`config.mk`:
```
export PLATFORM = asap7
export DESIGN_NAME = eth_tx_arbiter
export DESIGN_NICKNAME = d
export VERILOG_FILES = /design/src/rtl/eth_pkg.sv /design/src/rtl/eth_tx_arbiter.sv
export SDC_FILE = /design/constraint.sdc
export NUM_CORES = 1
export LEC_CHECK = 0
export BUFFER_PORTS_ARGS = -buffer_cell BUFx2_ASAP7_75t_R
export CAP_MARGIN = 20
export CELL_PAD_IN_SITES_DETAIL_PLACEMENT = 2
export CELL_PAD_IN_SITES_GLOBAL_PLACEMENT = 2
export CORE_ASPECT_RATIO = 1.1
export CORE_MARGIN = 1
export CORE_UTILIZATION = 25
export CORNER = BC
export DETAILED_ROUTE_END_ITERATION = 6
export PLACE_DENSITY_LB_ADDON = 0.1
export SLEW_MARGIN = 10
export SYNTH_ARGS = -nofsm -noshare
export SYNTH_HDL_FRONTEND = slang
export SYNTH_SLANG_ARGS = --single-unit
```
`constraint.sdc`:
```
# times in ps, capacitances in fF
create_clock -name sys_clk -period 185 [get_ports sys_clk]
set_input_delay 0 -clock sys_clk [delete_from_list [all_inputs] [get_ports sys_clk]]
set_output_delay 0 -clock sys_clk [all_outputs]
set_load 5 [all_outputs]
```
`src/rtl/eth_pkg.sv`:
```
// rtl/eth_pkg.sv - shared Ethernet transmit types and constants
// Purpose: state and owner encodings for the MII transmit arbiter, plus the
//          inter-frame gap length that the frame senders also rely on.
// Ports:   none (package).
package eth_pkg;

  typedef enum logic [1:0] {
    IDLE,
    GNT_ARP,
    GNT_UDP,
    IFG
  } tx_arb_state_t;

  typedef enum logic {
    OWN_ARP,
    OWN_UDP
  } owner_t;

  // 12 byte times on a nibble-wide MII bus.
  localparam int ETH_IFG_NIBBLES = 24;

endpackage

```
`src/rtl/eth_tx_arbiter.sv`:
```
// rtl/eth_tx_arbiter.sv - two-source MII transmit arbiter with IFG and watchdog
// Purpose: grants the single MII transmit path to the ARP-reply generator or
//          the UDP/IP sender for one whole frame, registers the owner's nibble
//          stream onto the PHY pins, then holds the bus idle for the
//          inter-frame gap. A watchdog revokes a grant that never ends.
// Ports:
//   sys_clk, sys_rst_n          transmit clock; async active-low reset
//   arp_req/udp_req             level requests, held until granted
//   arp_tx_en/arp_tx_data       ARP nibble stream
//   udp_tx_en/udp_tx_data       UDP nibble stream
//   arp_done/udp_done           end-of-frame pulse on the last nibble
//   arp_gnt/udp_gnt             current owner of the PHY
//   eth_tx_en/eth_tx_data       registered MII transmit outputs
//   timeout_err                 1-cycle pulse when the watchdog revokes a grant
module eth_tx_arbiter
  import eth_pkg::*;
#(
  parameter int IFG_NIBBLES    = ETH_IFG_NIBBLES,
  parameter int TIMEOUT_CYCLES = 4096,
  parameter int CNT_W          = 13
) (
  input  logic       sys_clk,
  input  logic       sys_rst_n,
  input  logic       arp_req,
  input  logic       arp_tx_en,
  input  logic [3:0] arp_tx_data,
  input  logic       arp_done,
  input  logic       udp_req,
  input  logic       udp_tx_en,
  input  logic [3:0] udp_tx_data,
  input  logic       udp_done,
  output logic       arp_gnt,
  output logic       udp_gnt,
  output logic       eth_tx_en,
  output logic [3:0] eth_tx_data,
  output logic       timeout_err
);

  localparam logic [CNT_W-1:0] TO_LAST  = CNT_W'(TIMEOUT_CYCLES - 1);
  localparam logic [CNT_W-1:0] IFG_LAST = CNT_W'(IFG_NIBBLES - 1);
  localparam logic [CNT_W-1:0] CNT_ONE  = CNT_W'(1);

  tx_arb_state_t    state, state_nx;
  owner_t           last_owner, last_owner_nx;
  owner_t           own;
  logic [CNT_W-1:0] cnt, cnt_nx;
  logic             tx_en_nx, timeout_nx;
  logic [3:0]       tx_data_nx;
  logic             sel_en, sel_done;
  logic [3:0]       sel_data;

  // Only the granted source is looked at; the other one's stream is don't-care.
  assign sel_en   = (state == GNT_ARP) ? arp_tx_en   : udp_tx_en;
  assign sel_data = (state == GNT_ARP) ? arp_tx_data : udp_tx_data;
  assign sel_done = (state == GNT_ARP) ? arp_done    : udp_done;
  assign own      = (state == GNT_ARP) ? OWN_ARP     : OWN_UDP;

  // Grants come straight from the state register, so they are never high in
  // IDLE or IFG and can never both be high.
  assign arp_gnt = (state == GNT_ARP);
  assign udp_gnt = (state == GNT_UDP);

  always_comb begin
    state_nx      = state;
    last_owner_nx = last_owner;
    cnt_nx        = cnt;
    tx_en_nx      = 1'b0;
    tx_data_nx    = 4'h0;
    timeout_nx    = 1'b0;
    case (state)
      IDLE: begin
        cnt_nx = '0;
        // On a tie the source that did not transmit last wins.
        if (arp_req && (!udp_req || last_owner == OWN_UDP)) begin
          state_nx = GNT_ARP;
        end else if (udp_req) begin
          state_nx = GNT_UDP;
        end
      end
      GNT_ARP, GNT_UDP: begin
        tx_en_nx   = sel_en;
        tx_data_nx = sel_en ? sel_data : 4'h0;
        cnt_nx     = cnt + CNT_ONE;
        // done is checked first so a frame ending on the last allowed cycle
        // is a normal completion, not a watchdog event.
        if (sel_done) begin
          state_nx      = IFG;
          last_owner_nx = own;
          cnt_nx        = '0;
        end else if (cnt == TO_LAST) begin
          state_nx      = IFG;
          last_owner_nx = own;
          cnt_nx        = '0;
          timeout_nx    = 1'b1;
          tx_en_nx      = 1'b0;
          tx_data_nx    = 4'h0;
        end
      end
      IFG: begin
        if (cnt == IFG_LAST) begin
          state_nx = IDLE;
          cnt_nx   = '0;
        end else begin
          cnt_nx = cnt + CNT_ONE;
        end
      end
      default: state_nx = IDLE;
    endcase
  end

  always_ff @(posedge sys_clk or negedge sys_rst_n) begin
    if (!sys_rst_n) begin
      state       <= IDLE;
      last_owner  <= OWN_UDP;
      cnt         <= '0;
      eth_tx_en   <= 1'b0;
      eth_tx_data <= 4'h0;
      timeout_err <= 1'b0;
    end else begin
      state       <= state_nx;
      last_owner  <= last_owner_nx;
      cnt         <= cnt_nx;
      eth_tx_en   <= tx_en_nx;
      eth_tx_data <= tx_data_nx;
      timeout_err <= timeout_nx;
    end
  end

endmodule

```
==> results of run 1 <==
## state kept, by name, summed over array words and instances, names as in the netlist
| register | count |
|---|---|
| eth_tx_en | 1 |
| timeout_err | 1 |
| cnt | 13 |
| state | 2 |
| eth_tx_data | 4 |
| last_owner | 1 |
## power by group through the flow
| stage | clock [mW] | combinational [mW] | sequential, mW |
|---|---|---|---|
| finish | 0.0738 | 0.411 | 0.220 |
| detailed placement | 0 | 0.352 | 0.232 |
| floorplan | 0 | 0.218 | 0.239 |
| CTS | 0.0774 | 0.395 | 0.221 |
| global route | 0.0821 | 0.433 | 0.224 |
| global placement | 0 | 0.350 | 0.231 |
## cell usage in the layout, fill, tap and decap left out, types with 2 or more instances in the layout
master | Yosys | final
BUFx3 | 1 | 31
BUFx6f | 2 | 5
AND2x2 | 8 | 8
OR3x1 | 6 | 6
DFFASRHQNx1 | 22 | 22
NAND2x1 | 10 | 9
XOR2x2 | 2 | 2
OAI21x1 | 4 | 4
AND4x1 | 2 | 2
TIEHIx1 | 1 | 22
OR4x1 | 2 | 2
OR4x2 | 2 | 2
AND3x1 | 15 | 15
OA211x2 | 3 | 3
NOR3x1 | 3 | 3
INVx1 | 12 | 11
OA21x2 | 3 | 3
AOI21x1 | 2 | 2
AO21x1 | 7 | 7
NOR2x1 | 4 | 4
BUFx2 | 1 | 47
## worst max-delay path, stage by stage (launching register included)
cell and delay (ps):
DFFASRHQNx1 52, OR4x1 35, OR2x6 23, OR3x1 26, XOR2x2 27, AND2x2 14
## layer usage
layer  GRT usage, %  vias up
M3            11.39       49
M1                -      597
M7                0        -
M4            1.282       20
M6                0        0
M2            11.81      822
M5            2.003        0
## cell type report
| class | count | area, um^2 | area share, % |
|---|---|---|---|
| clock buffer | 3 | 0.2187 | 0.8060 |
| inverter | 14 | 0.6998 | 2.579 |
| multi-input combinational | 81 | 8.398 | 30.95 |
| sequential | 22 | 8.340 | 30.74 |
| tap | 64 | 1.866 | 6.878 |
| tie | 22 | 0.9623 | 3.546 |
| timing repair buffer | 80 | 6.648 | 24.50 |
## through the flow
stage | instance area (um^2) | std cells
2_1_floorplan | 18.85 | 144
3_3_place_gp | 23.63 | 246
3_5_place_dp | 23.63 | 246
4_1_cts | 26.38 | 278
5_1_grt | 27.13 | 286
6_report | 27.13 | 286
## logic make-up after synthesis
family | Yosys count | synth area share (%)
buffers and inverters | 19 | 7.002
DFF | 22 | 47.12
and+or+nand+nor | 56 | 29.90
xor gates and xnor gates | 2 | 1.812
other | 1 | 0.2471
AOI/OAI and AO/OA | 23 | 13.92
## final timing paths
check	end	slack, ps	cells after the start
max	cnt[10]	-3	5
min	cnt[12]	6	5
max reg2reg	cnt[10]	-3	5
min reg2reg	timeout_err	57	2
max in group asynchronous	last_owner	139	4
min in group asynchronous	eth_tx_data[2]	6	4
## what timing repair did
action | 4_1_cts | 5_1_grt
hold buffers | 21 | 0
pin swaps | 6 | 8
endpoints found under the hold margin | 30 | 0
resized for setup | 1 | 3
endpoints found under the setup margin | 13 | 14
setup buffers | 8 | 8
gates cloned | 0 | 1
==> impl_metrics.env, run 1 <==
export IMPL_period_needed_ps=187.7
export IMPL_clock_latency_ps=35
export IMPL_pre_cts_slack_ps=-5.221
export IMPL_synth_commonest_cells="DFFASRHQNx1 (22), AND3x1 (15), INVx1 (12)"
export IMPL_htreeDepth=1
export IMPL_gp_congestion=0.5072
export IMPL_power_switching_share_pct=37.97
export IMPL_power_density_nw_per_um2=25970
export IMPL_ys_types=31
export IMPL_grt_setup_unrepaired="true"
export IMPL_cp_max_fo=3
export IMPL_p_leak_nw=16.37
export IMPL_wl_m2_um=187
export IMPL_syn2layout_area_growth_pct=53.30
export IMPL_rr_startpoint="cnt[7]"
export IMPL_cts_tree="done"
export IMPL_vdd_ir_drop_max_mv=3.945
export IMPL_pwr_share_comb_pct=58.3
export IMPL_ios=24
export IMPL_wl_m3_um=226
export IMPL_cts_clk_slew_worst_paths_ps=26
export IMPL_slew_violations=0
export IMPL_core_region_area_um2=69.05
export IMPL_routed_top_layer="M5"
export IMPL_cp_required_ps=210
export IMPL_clock_fmax_ghz=5.329
export IMPL_netlist_top_cells_area="DFFASRHQNx1 (47%), AND3x1 (7.4%), NAND2x1 (4.9%), AND2x2 (4.0%), AO21x1 (3.5%)"
export IMPL_startpoint_type="flip-flop"
export IMPL_finalCritPeriodShare_pct=101.4
export IMPL_seq_area_frac_synth_pct=47.12
export IMPL_clockPowerShare_pct=10.5
export IMPL_drive_above_1_share_pct=49.55
export IMPL_worstSetupEndpointType="flip-flop"
export IMPL_die_w_um=10.02
export IMPL_p_total_mw=0.7046
export IMPL_num_vias=1488
export IMPL_nets=240
export IMPL_grt_pass1_wl_um=736
export IMPL_yosysWarnings=1
export IMPL_slew_headroom_pct=75.98
export IMPL_holdWs_ps=5.894
export IMPL_fillers=465
export IMPL_dp_hpwl_um=323.5
export IMPL_max_cap_violations=0
export IMPL_final_setup_tns_ps=-2.706
export IMPL_drtIter0Drc=9
export IMPL_firstDrtPassIters=2
export IMPL_grt_pass1_vias=1565
export IMPL_worst_pin_slew_ps=76.87
export IMPL_dieArea_um2=108.5
export IMPL_route_m4_wl_um=18
export IMPL_p_int_mw=0.4371
export IMPL_p_switching_mw=0.2675
export IMPL_netlist_area_um2=17.70
export IMPL_fin_skew_ps=2.778
export IMPL_routed_wl_um=449
export IMPL_violations="setup timing"
export IMPL_grt_use_total_pct=5.456
export IMPL_yosysMostFrequentCell="DFFASRHQNx1"
export IMPL_synthCells=123
export IMPL_synth_flop_cell="DFFASRHQNx1"
export IMPL_final_hold_violation_count=0
export IMPL_avgRoutedWirePerCell_um=1.570
export IMPL_synth_top_area_cell="DFFASRHQNx1"
export IMPL_placement_io_buffers=23
export IMPL_ys_async_sr_fraction_pct=100.0
export IMPL_overflow=0
export IMPL_num_antenna_cells=0
export IMPL_min_from="udp_done"
export IMPL_cts_buffers=3
export IMPL_avgSynthCellArea_um2=0.1439
export IMPL_path_class="reg -> reg"
export IMPL_die_h_um=10.82
export IMPL_grt_max_degree=23
export IMPL_initial_core_util_pct=25.63
export IMPL_clock_sinks=22
export IMPL_netlist_area_leader_share_pct=47.12
export IMPL_cp_data_arrival_time_ps=213
export IMPL_startpoint="cnt[7]"
export IMPL_rows=32
export IMPL_vias_per_cell=5.203
export IMPL_drc=0
export IMPL_postLayoutCoreUtil_pct=39.29
export IMPL_status="finished with violations"
export IMPL_hold_path_class="in -> reg"
export IMPL_finalWorstSetupSlack_ps=-2.660
export IMPL_pwr_share_seq_pct=31.2
export IMPL_finalSetupViolCount=2
export IMPL_ys_seq_elements=22
export IMPL_ant_nets=0
export IMPL_cts_root_buf="BUFx2"
export IMPL_cts_buffer_depth=2
(Power assumes the default switching activity.)
==> inputs of run 2 (changes only) <==
Settings changed: CTS_CLUSTER_DIAMETER set to 20, SKIP_LAST_GASP set to 1.
==> run 2 against run 1 <==
The flow still finishes with violations (setup timing); routed wire length down 0.22%; register-to-register slack barely moved; global-route usage unchanged; flip-flop and latch count unchanged; hold slack worse by 0.25 ps; sequential share of layout area unchanged; largest power group unchanged.
==> impl_metrics.env, run 2 (synthesis gave the netlist of run 1 again) <==
export IMPL_dp_hpwl_um=323.5
export IMPL_placed_cells=246
export IMPL_grt_max_degree=23
export IMPL_hold_path_class="in -> reg"
export IMPL_worstSetupEndpointType="flip-flop"
export IMPL_vdd_ir_drop_max_mv=3.946
export IMPL_slew_violations=0
export IMPL_finalNonFillerCells=286
export IMPL_cts_buffers=3
export IMPL_ant_nets=0
export IMPL_htreeDepth=1
export IMPL_core_region_area_um2=69.05
export IMPL_vias_per_cell=5.171
export IMPL_worst_pin_slew_ps=76.56
export IMPL_grt_use_total_pct=5.456
export IMPL_clock_latency_ps=35
export IMPL_cp_data_arrival_time_ps=213
export IMPL_startpoint_type="flip-flop"
export IMPL_largest_register_ffs=13
export IMPL_finalWorstSetupSlack_ps=-2.453
export IMPL_grt_pass1_vias=1567
export IMPL_syn2layout_area_growth_pct=53.30
export IMPL_final_hold_violation_count=0
export IMPL_placement_io_buffers=23
export IMPL_die_h_um=10.82
export IMPL_num_vias=1479
export IMPL_final_cell_mix="BUFx2 (47), BUFx3 (31), DFFASRHQNx1 (22), TIEHIx1 (22), AND3x1 (15)"
export IMPL_dieArea_um2=108.5
export IMPL_slew_headroom_pct=76.08
export IMPL_path_class="reg -> reg"
export IMPL_p_leak_nw=16.37
export IMPL_cts_clk_slew_worst_paths_ps=26
export IMPL_firstDrtPassIters=2
export IMPL_ios=24
export IMPL_gp_congestion=0.5072
export IMPL_reg_top3="cnt (13), eth_tx_data (4), state (2)"
export IMPL_finalSetupViolCount=1
export IMPL_cts_tree="done"
export IMPL_drtIter0Drc=12
export IMPL_max_cap_violations=0
export IMPL_nets=240
export IMPL_p_total_mw=0.7055
export IMPL_avgRoutedWirePerCell_um=1.566
export IMPL_period_needed_ps=187.5
export IMPL_cts_buffer_depth=2
export IMPL_power_density_nw_per_um2=26000
export IMPL_drive_above_1_share_pct=49.55
export IMPL_grt_setup_unrepaired="true"
export IMPL_drc=0
export IMPL_status="finished with violations"
export IMPL_routed_wl_um=448
export IMPL_overflow=0
export IMPL_wl_m3_um=226
export IMPL_die_w_um=10.02
export IMPL_num_antenna_cells=0
export IMPL_clock_sinks=22
export IMPL_route_m4_wl_um=17
export IMPL_wl_m2_um=187
export IMPL_cp_max_fo=3
export IMPL_fillers=465
export IMPL_finalCritPeriodShare_pct=101.3
export IMPL_cts_root_buf="BUFx2"
export IMPL_cp_required_ps=210
export IMPL_regMostFlops="cnt"
export IMPL_violations="setup timing"
export IMPL_grt_pass1_wl_um=736
export IMPL_fin_skew_ps=2.842
export IMPL_rows=32
export IMPL_layout_commonest_cell="BUFx2"
export IMPL_clock_fmax_ghz=5.335
export IMPL_initial_core_util_pct=25.63
==> run 2: cell counts in the layout (fill, tap and decap cells not counted) <==
No cell type changed its count.
==> run 2: metal layers <==
metal	track usage, %	up-vias
M2	11.81	821
M4	1.282	18
M5	2.003	2
M7	0	-
M6	0	0
M1	-	597
M3	11.39	41
==> run 2: critical path, stage by stage (launching register included) <==
cell	delay, ps
DFFASRHQNx1	52
OR4x1	35
OR2x6	23
OR3x1	26
XOR2x2	27
AND2x2	14
==> run 2: cell type report <==
type	instances	area, um^2	share of cell area [%]
multi-input cells	81	8.398	30.95
well taps	64	1.866	6.878
tie cells	22	0.9623	3.546
inverters	14	0.6998	2.579
repair buffers	80	6.648	24.50
clock buffers	3	0.2187	0.8060
flip-flops and latches	22	8.340	30.74
==> run 2: repair_timing <==
action                                  4_1_cts  5_1_grt
gates resized for setup                       1        3
endpoints found under the hold margin        30        0
endpoints found under the setup margin       13       14
setup buffers                                 8        8
pin swaps                                     5        8
hold buffers                                 21        0
cloned                                        0        1
==> run 2: stage by stage <==
stage	utilization (%)	cell area [um^2]	setup slack (ps)	hold WS, ps	TNS [ps]
global route	39.29	27.13	-6.255	4.500	-27.38
CTS	38.20	26.38	-2.813	3.893	-4.769
global placement	34.23	23.63	-2.530	12.79	-9.231
floorplan	-	18.85	-13.69	-25.79	-84.20
finish	39.29	27.13	-2.453	5.646	-2.453
detailed placement	34.23	23.63	-5.221	12.52	-35.57
==> run 2: worst paths after layout <==
path | depth (start not counted) | startpoint | slack (ps) | to
max | 5 | cnt[7] | -2 | cnt[10]
min | 5 | udp_done | 6 | cnt[12]
max reg2reg | 5 | cnt[7] | -2 | cnt[10]
min reg2reg | 2 | cnt[12] | 57 | timeout_err
max in group asynchronous | 4 | sys_rst_n | 140 | last_owner
min in group asynchronous | 4 | sys_rst_n | 6 | eth_tx_data[2]
==> run 2: power breakdown <==
part | leakage (nW) | switching, mW | internal [mW]
registers | 2.35 | 0.0265 | 0.193
logic | 13.9 | 0.190 | 0.221
clock network | 0.130 | 0.0518 | 0.0223
total | 16.4 | 0.268 | 0.437
